<file path="config.mk">
export PLATFORM = asap7
export DESIGN_NAME = fetch_unit_flat
export DESIGN_NICKNAME = d
export VERILOG_FILES = /design/src/rtl/fetch_unit_pkg.sv /design/src/rtl/fetch_unit_if.sv /design/src/rtl/fetch_unit_npc.sv /design/src/rtl/fetch_unit.sv /design/src/flat_wrapper.sv
export SDC_FILE = /design/constraint.sdc
export NUM_CORES = 1
export LEC_CHECK = 0
export BUFFER_PORTS_ARGS = -buffer_cell BUFx2_ASAP7_75t_R
export CAP_MARGIN = 15
export CORE_AREA = 2 2 19.1 19.3
export CORNER = WC
export DETAILED_ROUTE_END_ITERATION = 8
export DIE_AREA = 0 0 21.1 21.3
export GPL_ROUTABILITY_DRIVEN = 0
export PLACE_DENSITY_LB_ADDON = 0.15
export SLEW_MARGIN = 20
export SYNTH_ARGS = -nofsm -noshare
export SYNTH_HDL_FRONTEND = slang
export SYNTH_HIERARCHICAL = 1
export SYNTH_MINIMUM_KEEP_SIZE = 0
export SYNTH_SLANG_ARGS = --single-unit
</file>
<file path="constraint.sdc">
# times in ps, capacitances in fF
create_clock -name clk -period 882 [get_ports clk]
set_clock_uncertainty 10 [all_clocks]
set_input_delay 88.2 -clock clk [delete_from_list [all_inputs] [get_ports clk]]
set_output_delay 88.2 -clock clk [all_outputs]
set_load 5 [all_outputs]
</file>
<file path="src/rtl/fetch_unit_pkg.sv">
// Shared types and defaults for the instruction fetch stage.
package fetch_unit_pkg;

  typedef enum logic [1:0] {
    S_IDLE  = 2'd0,
    S_FETCH = 2'd1,
    S_EXEC  = 2'd2
  } state_t;

  localparam logic [31:0] RESET_PC_DEF = 32'h0000_3000;
  localparam logic [31:0] INSTR_BYTES  = 32'd4;

  // Branch displacement in bytes: sign-extended word offset.
  function automatic logic [31:0] br_offset(input logic [15:0] imm);
    return {{14{imm[15]}}, imm, 2'b00};
  endfunction

endpackage

</file>
<file path="src/rtl/fetch_unit_if.sv">
// Instruction memory request/response channel (single outstanding word).
interface fetch_unit_if;
  logic        imem_req;
  logic [31:0] imem_addr;
  logic        imem_ready;
  logic [31:0] imem_rdata;

  modport master (output imem_req, output imem_addr,
                  input  imem_ready, input imem_rdata);
  modport slave  (input  imem_req, input imem_addr,
                  output imem_ready, output imem_rdata);
endinterface

</file>
<file path="src/rtl/fetch_unit_npc.sv">
// Combinational next-PC: jump > taken branch > sequential, all modulo 2^32.
module fetch_unit_npc
  import fetch_unit_pkg::*;
(
  input  logic [31:0] i_pc,
  input  logic [25:0] i_idx,
  input  logic        i_branch,
  input  logic        i_jump,
  input  logic        i_zero,
  output logic [31:0] o_pc4,
  output logic [31:0] o_npc
);

  logic [31:0] w_pc4;
  logic [31:0] w_jtarget;
  logic [31:0] w_btarget;

  assign w_pc4     = i_pc + INSTR_BYTES;
  assign w_jtarget = {w_pc4[31:28], i_idx, 2'b00};
  assign w_btarget = w_pc4 + br_offset(i_idx[15:0]);

  always_comb begin
    o_npc = w_pc4;
    if (i_jump)                 o_npc = w_jtarget;
    else if (i_branch && i_zero) o_npc = w_btarget;
  end

  assign o_pc4 = w_pc4;

endmodule

</file>
<file path="src/rtl/fetch_unit.sv">
// Fetch stage: holds PC, fetches one word per instruction, retires on inst_done.
module fetch_unit
  import fetch_unit_pkg::*;
#(
  parameter logic [31:0] RESET_PC = RESET_PC_DEF
) (
  input  logic         clk,
  input  logic         rst,
  input  logic         run,
  fetch_unit_if.master imem,
  output logic         inst_valid,
  output logic [31:0]  instr,
  output logic [5:0]   INSTop,
  output logic [5:0]   funct,
  output logic [4:0]   rs,
  output logic [4:0]   rt,
  output logic [4:0]   rd,
  output logic [15:0]  imm16,
  output logic [31:0]  pc,
  output logic [31:0]  link_addr,
  input  logic         inst_done,
  input  logic         Branch,
  input  logic         Jump,
  input  logic         zero,
  output logic [31:0]  retire_cnt
);

  state_t      r_state, w_state_nxt;
  logic [31:0] r_pc;
  logic [31:0] r_instr;
  logic        r_req;
  logic [31:0] r_retire_cnt;
  logic        w_fetch_fire;
  logic        w_retire;
  logic [31:0] w_pc4;
  logic [31:0] w_npc;

  fetch_unit_npc u_npc (
    .i_pc     (r_pc),
    .i_idx    (r_instr[25:0]),
    .i_branch (Branch),
    .i_jump   (Jump),
    .i_zero   (zero),
    .o_pc4    (w_pc4),
    .o_npc    (w_npc)
  );

  always_ff @(posedge clk or posedge rst) begin
    if (rst) r_state <= S_IDLE;
    else     r_state <= w_state_nxt;
  end

  always_comb begin
    w_state_nxt  = r_state;
    w_fetch_fire = 1'b0;
    w_retire     = 1'b0;
    case (r_state)
      S_IDLE:  if (run) w_state_nxt = S_FETCH;
      S_FETCH: if (imem.imem_ready) begin
                 w_fetch_fire = 1'b1;
                 w_state_nxt  = S_EXEC;
               end
      S_EXEC:  if (inst_done) begin
                 w_retire    = 1'b1;
                 w_state_nxt = run ? S_FETCH : S_IDLE;
               end
      default: w_state_nxt = S_IDLE;
    endcase
  end

  // Request is a flop so imem sees a glitch-free level that only moves on edges.
  always_ff @(posedge clk or posedge rst) begin
    if (rst) begin
      r_pc         <= RESET_PC;
      r_instr      <= '0;
      r_req        <= 1'b0;
      r_retire_cnt <= '0;
    end else begin
      r_req <= (w_state_nxt == S_FETCH);
      if (w_fetch_fire) r_instr <= imem.imem_rdata;
      if (w_retire) begin
        r_pc         <= w_npc;
        r_retire_cnt <= r_retire_cnt + 32'd1;
      end
    end
  end

  assign imem.imem_req  = r_req;
  assign imem.imem_addr = r_pc;
  assign inst_valid     = (r_state == S_EXEC);
  assign instr          = r_instr;
  assign INSTop         = r_instr[31:26];
  assign rs             = r_instr[25:21];
  assign rt             = r_instr[20:16];
  assign rd             = r_instr[15:11];
  assign funct          = r_instr[5:0];
  assign imm16          = r_instr[15:0];
  assign pc             = r_pc;
  assign link_addr      = w_pc4;
  assign retire_cnt     = r_retire_cnt;

endmodule

</file>
<file path="src/flat_wrapper.sv">
// flat-port wrapper written by rule: the top's interface ports become plain ports
module fetch_unit_flat import fetch_unit_pkg::*;
#(
  parameter logic [31:0] RESET_PC = RESET_PC_DEF
)
  (clk, rst, run, inst_valid, instr, INSTop, funct, rs, rt, rd, imm16, pc, link_addr, inst_done, Branch, Jump, zero, retire_cnt, imem_imem_req, imem_imem_addr, imem_imem_ready, imem_imem_rdata);
  fetch_unit_if imem_i ();
  input  logic clk;
  input  logic rst;
  input  logic run;
  output logic inst_valid;
  output logic [31:0] instr;
  output logic [5:0] INSTop;
  output logic [5:0] funct;
  output logic [4:0] rs;
  output logic [4:0] rt;
  output logic [4:0] rd;
  output logic [15:0] imm16;
  output logic [31:0] pc;
  output logic [31:0] link_addr;
  input  logic inst_done;
  input  logic Branch;
  input  logic Jump;
  input  logic zero;
  output logic [31:0] retire_cnt;
  output wire logic [$bits(imem_i.imem_req)-1:0] imem_imem_req;
  output wire logic [$bits(imem_i.imem_addr)-1:0] imem_imem_addr;
  input wire logic [$bits(imem_i.imem_ready)-1:0] imem_imem_ready;
  input wire logic [$bits(imem_i.imem_rdata)-1:0] imem_imem_rdata;
  assign imem_imem_req = imem_i.imem_req;
  assign imem_imem_addr = imem_i.imem_addr;
  assign imem_i.imem_ready = imem_imem_ready;
  assign imem_i.imem_rdata = imem_imem_rdata;
  fetch_unit #(.RESET_PC(RESET_PC)) u_core (.clk(clk), .rst(rst), .run(run), .imem(imem_i), .inst_valid(inst_valid), .instr(instr), .INSTop(INSTop), .funct(funct), .rs(rs), .rt(rt), .rd(rd), .imm16(imm16), .pc(pc), .link_addr(link_addr), .inst_done(inst_done), .Branch(Branch), .Jump(Jump), .zero(zero), .retire_cnt(retire_cnt));
endmodule
</file>
==> flow_summary.ini, run 1 <==
[run_status]
status = finished, final reports clean

[run]
max-cap-violations = 0

[yosys]
synth_compound_gate_area_share_pct = 21.1
post_synth.cell_area_avg_sq_um = 0.126
netlist_top_cells_area = DFFASRHQNx1_ASAP7_75t_R, XNOR2x2_ASAP7_75t_R, BUFx2_ASAP7_75t_R
synth_ff_type = DFFASRHQNx1_ASAP7_75t_R
synth_top_cell_area_share_pct = 28.7
synth_adder_area_share_pct = 0.417
postSynthCellCount = 1030
count_of_synthesis_stage_warnings_from_yosys = 34
post_synth_and_or_nand_nor_area_fraction_pct = 24.0
yosysUniqueCellTypes = 55
largest_family_of_logic_cells_by_synthesized_area = simple AND/OR/NAND/NOR gates
ys_seq_elements = 98
synth_async_sr_flop_share_pct = 100
sequential_cell_area_fraction_in_the_yosys_report_pct = 28.7
mappedNetlistArea_sq_um = 129
synth_xor_area_share_pct = 12.6
post-synth-top-area-cell = DFFASRHQNx1_ASAP7_75t_R

[timing]
slew-limit-headroom_pct = 30.6
timing_hold_violations_final = 0
period_share_pct = 97.6
slew_viol_final = 0
layout_min_cycle_time_ps = 861
setup_violations = 0
clock.fmax_mhz = 1160
fin_ws_ps = 21.1
max_slew.worst_pin.slew_ps = 222

[die]
initial_utilization_pct = 44.7
floorplan.core_area_sq_um = 289
floorplan.io_pins = 245
placementRows = 63
die_area_sq_um = 449
die_h_um = 21.3
die_x_um = 21.1

[finish]
fin_cells = 1453
finalNetCount = 1364
drive_above_1_share_pct = 47.5
nFillCells = 1619
syn_to_final_growth_pct = 17.9
n_antenna_cell = 0

[clock_network]
cts-root-buf = BUFx4_ASAP7_75t_R
largest_buffer_count_on_any_clock_path = 2
insertion_delay_ps = 103
cts.htree.levels = 3
clkTransAtPathRegs_ps = 51
total_clock_sinks = 98
cts_tree = built
cts_buffers = 9

[detailed_routing]
detail_route.drc_violations = 0
via_count = 10700
detail-route-antenna-nets = 0
detail_route.wl_per_cell_um = 2.45
drt_first_pass_iters = 4
vias_per_cell = 7.33
route.final.wire_length_mm = 3.55
drt_iter0_markers = 316

[worst_hold_path]
worstHoldPathType = in2async

[placed_design]
dp_hpwl_mm = 2.71
dp_worst_setup_slack_ps = 14.9
placedCellCount = 1396
buffer_ports.inserted = 244

[setup_path]
worst-setup-path-type = reg2reg
setup.worst_path.end_class = flop
worst_ep_arrival_time_ps = 927
critical_path.max_fanout = 7
crit_required_ps = 948
critical_path.startpoint_type = flop

[pwr]
cell_internal_pwr_mw = 0.580
cellPowerDensity_mw_per_mm2 = 7930
total_switching_power_mw = 0.627
power.leakage_nw = 1450
clk_pwr_share_pct = 5.2
pwr-share-seq_pct = 15.6
comb_power_share_pct = 79.2
switching_share_pct = 51.9
irDropWorstVdd_v = 0.00326

[grt]
globalRoute.busiestLayer = M2
globalRouteTotalUtil_pct = 9.19
first_global_vias = 9240
grt.m4_usage_pct = 3.77
global_route.usage.m3_pct = 17.3
groute.layer.m2.usage_pct = 21.4
grt_max_degree = 61
grt_first_pass_wirelength_mm = 5.34
grt_overflow = 0
==> worst paths after layout <==
path,to,from,cells past startpoint,slack (ps)
worst max register to register,u_core/imem.imem_addr[25],u_core/imem.imem_addr[2],16,21
worst max-delay path,u_core/imem.imem_addr[25],u_core/imem.imem_addr[2],16,21
max in group asynchronous,u_core/imem.imem_addr[13],rst,4,636
worst min-delay path,u_core/instr[26],rst,3,27
min in group clk,u_core/r_state[1],inst_done,4,27
worst min register to register,u_core/instr[6],u_core/instr[6],2,92
==> cell type report <==
type	instances	area (sq um)	area share [%]
Tap cell	126	3.67	2.41
Clock buffer	10	1.09	0.717
Tie cell	98	4.29	2.81
Clock inverter	6	0.904	0.593
Inverter	144	6.58	4.31
Timing Repair Buffer	318	23.6	15.5
Multi-Input combinational cell	653	75.2	49.3
Sequential cell	98	37.1	24.4
==> cell usage in the layout (no fill, tap or decap), types with 6 or more instances in the layout <==
cell type	n
AO21x1_ASAP7_75t_R	45
OA211x2_ASAP7_75t_R	19
NAND2x1_ASAP7_75t_R	95
OR5x1_ASAP7_75t_R	8
AND5x1_ASAP7_75t_R	8
OR3x1_ASAP7_75t_R	35
OR4x1_ASAP7_75t_R	22
BUFx4_ASAP7_75t_R	9
OA21x2_ASAP7_75t_R	84
DFFASRHQNx1_ASAP7_75t_R	98
AOI22x1_ASAP7_75t_R	6
OA222x2_ASAP7_75t_R	8
OR2x2_ASAP7_75t_R	11
AND4x1_ASAP7_75t_R	30
AO32x1_ASAP7_75t_R	9
XNOR2x2_ASAP7_75t_R	69
OAI21x1_ASAP7_75t_R	9
AND3x1_ASAP7_75t_R	41
XNOR2x1_ASAP7_75t_R	6
AO22x1_ASAP7_75t_R	8
BUFx2_ASAP7_75t_R	310
XOR2x2_ASAP7_75t_R	24
AND2x2_ASAP7_75t_R	23
NAND3x1_ASAP7_75t_R	6
INVx2_ASAP7_75t_R	8
NOR2x1_ASAP7_75t_R	13
AOI21x1_ASAP7_75t_R	9
TIEHIx1_ASAP7_75t_R	98
AO31x2_ASAP7_75t_R	8
OR4x2_ASAP7_75t_R	7
INVx1_ASAP7_75t_R	132
AO222x2_ASAP7_75t_R	8
==> layer usage <==
metal / up-vias / part of all wire [%] / routed length (um)
M1: 3919 / - / -
M3: 662 / 45 / 1600
M7: - / 0 / 0
M6: 0 / 0 / 0
M5: 0 / 4.0 / 141
M4: 142 / 10 / 373
M2: 5929 / 40 / 1440
==> power groups by stage <==
| stage | Sequential [mW] | Clock, mW | Combinational, mW |
|---|---|---|---|
| finish | 0.188 | 0.0631 | 0.957 |
| global route | 0.191 | 0.0674 | 0.999 |
| CTS | 0.188 | 0.0640 | 0.956 |
| detailed placement | 0.191 | 0 | 0.951 |
| global placement | 0.191 | 0 | 0.949 |
| floorplan | 0.188 | 0 | 0.812 |
==> through the flow <==
| step | hold WS, ps | cell area (sq um) | setup TNS, ps | power (mW) | util (%) |
|---|---|---|---|---|---|
| 2_1_floorplan | 89.2 | 134 | -62.8 | 1.00 | - |
| 3_3_place_gp | 91.9 | 147 | 0 | 1.14 | 50.9 |
| 3_5_place_dp | 92.5 | 147 | 0 | 1.14 | 51.0 |
| 4_1_cts | 0.175 | 152 | 0 | 1.21 | 52.5 |
| 5_1_grt | 16.1 | 152 | -2.37 | 1.26 | 52.7 |
| 6_report | 26.8 | 152 | 0 | 1.21 | 52.7 |
==> sequential cells by signal (all words and copies together), names as in the netlist <==
| register | count |
|---|---|
| u_core/r_state | 2 |
| u_core/retire_cnt | 32 |
| u_core/imem.imem_addr | 32 |
| u_core/instr | 32 |
==> cells by family (layout without fill, tap and decap cells) <==
family / count (synthesis) / in the layout
buffers and inverters: 278 / 478
AOI/OAI and AO/OA: 232 / 232
xor gates and xnor gates: 101 / 101
and+or+nand+nor: 317 / 317
other: 1 / 98
DFF: 98 / 98
adders and majority gates: 3 / 3
==> timing repair <==
action,in CTS,in global routing
endpoints found under the setup margin,0,1
resized for setup,0,2
hold endpoints to repair,33,6
hold buffers,33,2
setup buffers,0,6
==> worst max-delay path, stage by stage, from the launching register on <==
cell                     delay (ps)
DFFASRHQNx1_ASAP7_75t_R         117
INVx3_ASAP7_75t_R                34
XOR2x2_ASAP7_75t_R               52
INVx2_ASAP7_75t_R                16
FAx1_ASAP7_75t_R                 41
FAx1_ASAP7_75t_R                 60
INVx1_ASAP7_75t_R                28
OA211x2_ASAP7_75t_R              59
AOI221x1_ASAP7_75t_R             26
AOI21x1_ASAP7_75t_R              23
AO221x1_ASAP7_75t_R              63
AO21x1_ASAP7_75t_R               47
AO222x2_ASAP7_75t_R              76
AO22x1_ASAP7_75t_R               49
XOR2x2_ASAP7_75t_R               50
OA222x2_ASAP7_75t_R              47
OA21x2_ASAP7_75t_R               33
==> synthesized netlist by cell type (4+ instances only) <==
cell type,number
OR3x1_ASAP7_75t_R,35
AO31x2_ASAP7_75t_R,8
OR5x1_ASAP7_75t_R,8
AOI21x1_ASAP7_75t_R,9
OAI21x1_ASAP7_75t_R,9
AO222x2_ASAP7_75t_R,8
INVx1_ASAP7_75t_R,139
NAND2x1_ASAP7_75t_R,95
BUFx2_ASAP7_75t_R,119
OR2x2_ASAP7_75t_R,11
AO21x1_ASAP7_75t_R,45
AO22x1_ASAP7_75t_R,8
OR4x2_ASAP7_75t_R,7
AND4x1_ASAP7_75t_R,30
OA21x2_ASAP7_75t_R,84
OA22x2_ASAP7_75t_R,4
XNOR2x2_ASAP7_75t_R,69
NOR2x1_ASAP7_75t_R,13
AND3x1_ASAP7_75t_R,41
AO21x2_ASAP7_75t_R,4
AOI211x1_ASAP7_75t_R,4
BUFx6f_ASAP7_75t_R,8
OA222x2_ASAP7_75t_R,8
AOI22x1_ASAP7_75t_R,6
NOR3x1_ASAP7_75t_R,5
AO32x1_ASAP7_75t_R,9
OA211x2_ASAP7_75t_R,19
DFFASRHQNx1_ASAP7_75t_R,98
BUFx3_ASAP7_75t_R,5
NAND3x1_ASAP7_75t_R,6
AND5x1_ASAP7_75t_R,8
OR4x1_ASAP7_75t_R,22
AND2x2_ASAP7_75t_R,23
XOR2x2_ASAP7_75t_R,24
XNOR2x1_ASAP7_75t_R,6
Power figures use the tool's default switching activity.
==> run 2, diff against run 1 <==
--- a/config.mk
+++ b/config.mk
@@ -7,10 +7,12 @@
 export LEC_CHECK = 0
 export BUFFER_PORTS_ARGS = -buffer_cell BUFx2_ASAP7_75t_R
 export CAP_MARGIN = 15
-export CORE_AREA = 2 2 19.1 19.3
+export CELL_PAD_IN_SITES_DETAIL_PLACEMENT = 1
+export CELL_PAD_IN_SITES_GLOBAL_PLACEMENT = 1
+export CORE_AREA = 2 2 20.4 20.6
 export CORNER = WC
 export DETAILED_ROUTE_END_ITERATION = 8
-export DIE_AREA = 0 0 21.1 21.3
+export DIE_AREA = 0 0 22.4 22.6
 export GPL_ROUTABILITY_DRIVEN = 0
 export PLACE_DENSITY_LB_ADDON = 0.15
 export SLEW_MARGIN = 20
==> constraint.sdc (replaced) <==
# times in ps, capacitances in fF
create_clock -name clk -period 882 [get_ports clk]
set_clock_uncertainty 10 [all_clocks]
set_input_delay 88.2 -clock clk [delete_from_list [all_inputs] [get_ports clk]]
set_output_delay 88.2 -clock clk [all_outputs]
set_load 10 [all_outputs]
==> flow_summary.ini, run 2 (synthesized netlist as in run 1, its figures left out) <==
[run_status]
status = finished, final reports clean

[timing]
clock.fmax_mhz = 1170
slew_viol_final = 0
setup_violations = 0
period_share_pct = 96.7
layout_min_cycle_time_ps = 853
slew-limit-headroom_pct = 29.3
fin_setup_tns_ps = 0
grt_setup_unrepaired = false
hold_ws_ps = 19.3
max_slew.worst_pin.slew_ps = 226
timing_hold_violations_final = 0
fin_ws_ps = 29.4

[pwr]
total_switching_power_mw = 0.827
power.leakage_nw = 1450
cell_internal_pwr_mw = 0.591
cellPowerDensity_mw_per_mm2 = 9280
clk_pwr_share_pct = 4.6
irDropWorstVdd_v = 0.00209
switching_share_pct = 58.3
totalPowerFinal_mw = 1.42
pwr-share-seq_pct = 13.3
comb_power_share_pct = 82.1

[setup_path]
setup.worst_path.end_class = flop
crit_required_ps = 950
worst_ep_arrival_time_ps = 921
worst-setup-path-type = reg2reg
critical_path.startpoint_type = flop
critical_path.max_fanout = 6

[run]
max-cap-violations = 0

[finish]
end_of_flow_core_utilization_pct = 45.5
syn_to_final_growth_pct = 18.3
finalNetCount = 1370
most_frequent_standard_cell_in_the_layout_excluding_fill_and_tap_cells = BUFx2_ASAP7_75t_R
layout.cells.most_common_list = BUFx2_ASAP7_75t_R, INVx1_ASAP7_75t_R, DFFASRHQNx1_ASAP7_75t_R, TIEHIx1_ASAP7_75t_R, NAND2x1_ASAP7_75t_R
fin_cells = 1469
post-route-cell-area_sq_um = 153
nFillCells = 2342
n_antenna_cell = 0
drive_above_1_share_pct = 47.9

[die]
floorplan.io_pins = 245
initial_utilization_pct = 38.5
die_h_um = 22.6
floorplan.core_area_sq_um = 336
die_area_sq_um = 506
die_x_um = 22.4
placementRows = 68

[clock_network]
cts_tree = built
insertion_delay_ps = 103
cts_resized = 0
cts_buffers = 9
cts.htree.levels = 3
cts-root-buf = BUFx4_ASAP7_75t_R
total_clock_sinks = 98
largest_buffer_count_on_any_clock_path = 2
clkTransAtPathRegs_ps = 45

[grt]
first_global_vias = 9761
globalRouteTotalUtil_pct = 8.91
grt_first_pass_wirelength_mm = 5.71
grt_overflow = 0
grt_max_degree = 64

[placed_design]
placedCellCount = 1405
dp_worst_setup_slack_ps = 13.6
dp_hpwl_mm = 2.97
dpl-instance-area_sq_um = 147
buffer_ports.inserted = 244

[detailed_routing]
route.final.wire_length_mm = 3.87
via_count = 10700
detail-route-antenna-nets = 0
detail_route.drc_violations = 0
vias_per_cell = 7.29
detail_route.wl_per_cell_um = 2.64
drt_first_pass_iters = 4
drt_iter0_markers = 200

[worst_hold_path]
worstHoldPathType = in2async
run 2: final timing paths:
kind,slack [ps],to,start,cells after the start
max,29,u_core/imem.imem_addr[25],u_core/imem.imem_addr[2],17
min,19,u_core/retire_cnt[9],rst,3
max reg2reg,29,u_core/imem.imem_addr[25],u_core/imem.imem_addr[2],17
min reg2reg,92,u_core/instr[7],u_core/instr[7],2
max in group asynchronous,632,u_core/imem.imem_addr[12],rst,4
min in group clk,27,u_core/instr[22],imem_imem_rdata[22],3
run 2: power by group through the flow:
stage	combinational (mW)	clock, mW	sequential, mW
5_1_grt	1.21	0.0705	0.192
2_1_floorplan	1.01	0	0.189
4_1_cts	1.16	0.0670	0.190
6_report	1.16	0.0654	0.189
3_3_place_gp	1.15	0	0.192
3_5_place_dp	1.16	0	0.192
run 2: critical path, cell delays in order (launching register included):
cell and delay, ps:
DFFASRHQNx1_ASAP7_75t_R 111, INVx3_ASAP7_75t_R 31, BUFx3_ASAP7_75t_R 36, NAND2x1_ASAP7_75t_R 18, XNOR2x2_ASAP7_75t_R 53, INVx2_ASAP7_75t_R 19
FAx1_ASAP7_75t_R 39, INVx1_ASAP7_75t_R 34, OA211x2_ASAP7_75t_R 62, AOI221x1_ASAP7_75t_R 27, AOI21x1_ASAP7_75t_R 34, AO221x1_ASAP7_75t_R 62
AO21x1_ASAP7_75t_R 43, AO222x2_ASAP7_75t_R 68, AO22x1_ASAP7_75t_R 47, XOR2x2_ASAP7_75t_R 51, OA222x2_ASAP7_75t_R 47, OA21x2_ASAP7_75t_R 33
run 2: area by class of cell:
cell class	instances	area, sq um	area share [%]
multi-input cells	653	75.2	49.2
flip-flops and latches	98	37.1	24.3
repair buffers	324	23.9	15.6
inverters	144	6.63	4.34
tie cells	98	4.29	2.80
well taps	136	3.97	2.59
clock buffers	14	1.65	1.08
clock inverters	2	0.204	0.133
run 2: layer usage:
metal	track usage (%)	routed length, um	part of all wire (%)	vias to the layer above
M7	0	0	0	-
M1	-	-	-	3931
M3	18.3	1890	49	585
M5	2.48	142	3.7	0
M4	3.56	335	8.7	153
M6	0	0	0	0
M2	18.9	1510	39	6039
run 2: repair_timing:
action / 4_1_cts / 5_1_grt
hold endpoints to repair: 68 / 1
setup buffers: 0 / 13
endpoints found under the setup margin: 0 / 1
hold buffers: 34 / 1
==> run 3, diff against run 2 <==
--- a/config.mk
+++ b/config.mk
@@ -5,14 +5,15 @@
 export SDC_FILE = /design/constraint.sdc
 export NUM_CORES = 1
 export LEC_CHECK = 0
+export ABC_AREA = 1
 export BUFFER_PORTS_ARGS = -buffer_cell BUFx2_ASAP7_75t_R
 export CAP_MARGIN = 15
 export CELL_PAD_IN_SITES_DETAIL_PLACEMENT = 1
 export CELL_PAD_IN_SITES_GLOBAL_PLACEMENT = 1
-export CORE_AREA = 2 2 20.4 20.6
+export CORE_AREA = 2 2 21 21.2
 export CORNER = WC
 export DETAILED_ROUTE_END_ITERATION = 8
-export DIE_AREA = 0 0 22.4 22.6
+export DIE_AREA = 0 0 23 23.2
 export GPL_ROUTABILITY_DRIVEN = 0
 export PLACE_DENSITY_LB_ADDON = 0.15
 export SLEW_MARGIN = 20
==> flow_summary.ini, run 3 <==
[run_status]
status = finished, final reports clean

[detailed_routing]
detail_route.drc_violations = 0
vias_per_cell = 6.58
detail_route.wl_per_cell_um = 2.46
drt_iter0_markers = 193
route.final.wire_length_mm = 4.04
wl_m4_um = 377
detail-route-antenna-nets = 0
highest-signal-layer = M5
via_count = 10800
drt_first_pass_iters = 4
route.m3.wl_mm = 2.00
route.layer.m2.wl_mm = 1.54

[timing]
layout_min_cycle_time_ps = 805
grt_setup_unrepaired = false
slew_viol_final = 0
period_share_pct = 91.2
slew-limit-headroom_pct = 28.7
timing_hold_violations_final = 0
fin_setup_tns_ps = 0
max_slew.worst_pin.slew_ps = 228
clock.fmax_mhz = 1240
setup_violations = 0

[setup_path]
rr_worst_depth = 17
critPathMaxStageDelay_ps = 90
path_cells = INVx1 > NAND2x2 > NOR2x2 > NAND2x2 > NOR2x2 > NAND3x2 > NOR3x1 > NAND2x1 > XNOR2x2 > BUFx2
worst_ep_arrival_time_ps = 706
setup.worst_path.end = link_addr[31]
crit_required_ps = 784
setup.worst_path.end_class = primary output
critical_path.n_buffers_inverters = 2
worstReg2RegStart = u_core/imem.imem_addr[2]
setup.worst_path.start = u_core/imem.imem_addr[2]
worst-setup-path-type = reg2out
cp_num_cells = 10
worst-r2r-setup-slack_ps = 79
reg2reg_to = u_core/imem.imem_addr[31]
critical_path.max_fanout = 8
critical_path.slowest_cell = DFFASRHQNx1_ASAP7_75t_R
timing.critical_path.max_delay_family = simple AND/OR/NAND/NOR gates
critical_path.startpoint_type = flop

[finish]
syn_to_final_growth_pct = 16.9
most_frequent_standard_cell_in_the_layout_excluding_fill_and_tap_cells = BUFx2_ASAP7_75t_R
layout.cells.most_common_list = BUFx2_ASAP7_75t_R, INVx1_ASAP7_75t_R, NOR2x1_ASAP7_75t_R
post-route-cell-area_sq_um = 162
fin_cells = 1644
n_antenna_cell = 0
nFillCells = 2605
finalNetCount = 1541
drive_above_1_share_pct = 33.8

[yosys]
synth_top_cell_area_share_pct = 26.8
post_synth.cell_area_avg_sq_um = 0.115
mappedNetlistArea_sq_um = 139
netlist_top_cells_area = DFFASRHQNx1_ASAP7_75t_R, NOR2x1_ASAP7_75t_R, NAND2x1_ASAP7_75t_R
sequential_cell_area_fraction_in_the_yosys_report_pct = 26.8
postSynthCellCount = 1207
synth_ff_type = DFFASRHQNx1_ASAP7_75t_R
ys_seq_elements = 98
count_of_synthesis_stage_warnings_from_yosys = 34
yosysUniqueCellTypes = 42
synth.cells.most_frequent = INVx1_ASAP7_75t_R, NOR2x1_ASAP7_75t_R, NAND2x1_ASAP7_75t_R
synth_async_sr_flop_share_pct = 100
post-synth-top-area-cell = DFFASRHQNx1_ASAP7_75t_R
post-synth-top-count-cell = INVx1_ASAP7_75t_R

[grt]
grt_first_pass_wirelength_mm = 5.96
first_global_vias = 10300
grt_overflow = 0
globalRouteTotalUtil_pct = 9.00
grt_max_degree = 62

[clock_network]
largest_buffer_count_on_any_clock_path = 2
clkTransAtPathRegs_ps = 49
insertion_delay_ps = 107
cts_resized = 0
cts_tree = built
postCtsSetupBuffers = 0
cts_buffers = 9
total_clock_sinks = 98
cts-root-buf = BUFx4_ASAP7_75t_R
cts.htree.levels = 3

[die]
floorplan.core_area_sq_um = 357
die_x_um = 23
initial_utilization_pct = 38.8
placementRows = 70
die_area_sq_um = 534
floorplan.io_pins = 245
die_h_um = 23.2

[worst_hold_path]
worstHoldPathType = in2async

[placed_design]
dp_hpwl_mm = 3.31
buffer_ports.inserted = 244
dpl-instance-area_sq_um = 158
placedCellCount = 1593

[pwr]
power.leakage_nw = 1620
irDropWorstVdd_v = 0.00155
total_switching_power_mw = 0.729
cellPowerDensity_mw_per_mm2 = 7080
comb_power_share_pct = 81.2
cell_internal_pwr_mw = 0.417
pwr-share-seq_pct = 13.5
clk_pwr_share_pct = 5.4
switching_share_pct = 63.5

[run]
max-cap-violations = 0
==> run 3: changes by cell type after synthesis, sizes merged, moves of 28 or more <==
cell / delta
NAND3: +33
NAND2: +41
XNOR2: -69
OR4: -29
INV: +84
AO21: +43
OAI21: +44
OR3: -32
AOI21: +50
AND4: -31
AND2: +49
OA21: -56
BUF: -28
NOR2: +156
==> run 3: worst min path at each step <==
| stage | slack, ps | from | cells after the start | end |
|---|---|---|---|---|
| finish | 18 | rst | 3 | u_core/r_state[0] |
| global placement | 95 | u_core/retire_cnt[21] | 1 | u_core/retire_cnt[21] |
| floorplan | 89 | imem_imem_rdata[10] | 1 | u_core/instr[10] |
| CTS | 11 | inst_done | 3 | u_core/r_state[1] |
| global route | 7 | imem_imem_rdata[2] | 3 | u_core/instr[2] |
| detailed placement | 96 | u_core/retire_cnt[21] | 1 | u_core/retire_cnt[21] |
==> run 3: area by class of cell <==
class	instances	area [sq um]	share of cell area, %
clock buffer	10	1.09	0.674
clock inverter	6	1.01	0.620
inverter	228	10.2	6.29
multi-input combinational	774	83.0	51.2
sequential	98	37.1	22.9
tap	140	4.08	2.52
tie	98	4.29	2.64
timing repair buffer	290	21.4	13.2
==> run 3: logic make-up after synthesis <==
family | count (synthesis) | synth area share, %
fa+ha+maj | 3 | 0.389
xor+xnor | 48 | 5.60
flops | 98 | 26.8
other cells | 1 | 0.0315
simple gates | 462 | 33.5
buf+inv | 334 | 13.3
compound gates | 261 | 20.3
==> run 3: timing repair <==
| action | CTS | global route |
|---|---|---|
| hold endpoints to repair | 40 | 0 |
| endpoints found under the setup margin | 0 | 0 |
| hold buffers | 35 | 0 |
==> run 3: worst reg2reg max path: stages, from the launching register on <==
cell,delay (ps)
DFFASRHQNx1_ASAP7_75t_R,90
INVx1_ASAP7_75t_R,42
NAND2x2_ASAP7_75t_R,49
NOR2x2_ASAP7_75t_R,49
NAND2x2_ASAP7_75t_R,52
NOR2x2_ASAP7_75t_R,52
NAND2x1_ASAP7_75t_R,33
XNOR2x2_ASAP7_75t_R,70
XOR2x1_ASAP7_75t_R,48
NAND2x1_ASAP7_75t_R,44
INVx2_ASAP7_75t_R,32
NAND2x1_ASAP7_75t_R,32
OAI21x1_ASAP7_75t_R,30
OAI21x1_ASAP7_75t_R,30
NAND2x1_ASAP7_75t_R,20
XOR2x2_ASAP7_75t_R,43
AOI21x1_ASAP7_75t_R,18
AO21x1_ASAP7_75t_R,33
==> run 3: per-stage QoR <==
step                      worst slack (ps)  util, %  power (mW)  hold WS, ps
after global placement                98.0     44.1        1.09         95.1
final                                 77.4     45.4        1.15         17.8
after detailed placement              87.4     44.1        1.09         96.4
after floorplan                       9.08        -       0.970         88.8
after global routing                  37.2     45.4        1.19         7.44
after CTS                             69.5     45.4        1.16         11.0
==> run 3: power by group through the flow <==
| stage | sequential (mW) | combinational [mW] | clock [mW] |
|---|---|---|---|
| after floorplan | 0.156 | 0.814 | 0 |
| after global placement | 0.157 | 0.931 | 0 |
| after detailed placement | 0.158 | 0.936 | 0 |
| after CTS | 0.155 | 0.940 | 0.0629 |
| after global routing | 0.157 | 0.970 | 0.0666 |
| final | 0.155 | 0.932 | 0.0614 |
==> run 3: metal layers <==
metal	track usage, %	vias to the layer above
M7	0	-
M6	0	0
M5	1.98	0
M4	4.34	145
M3	19.0	481
M2	18.4	6055
M1	-	4139
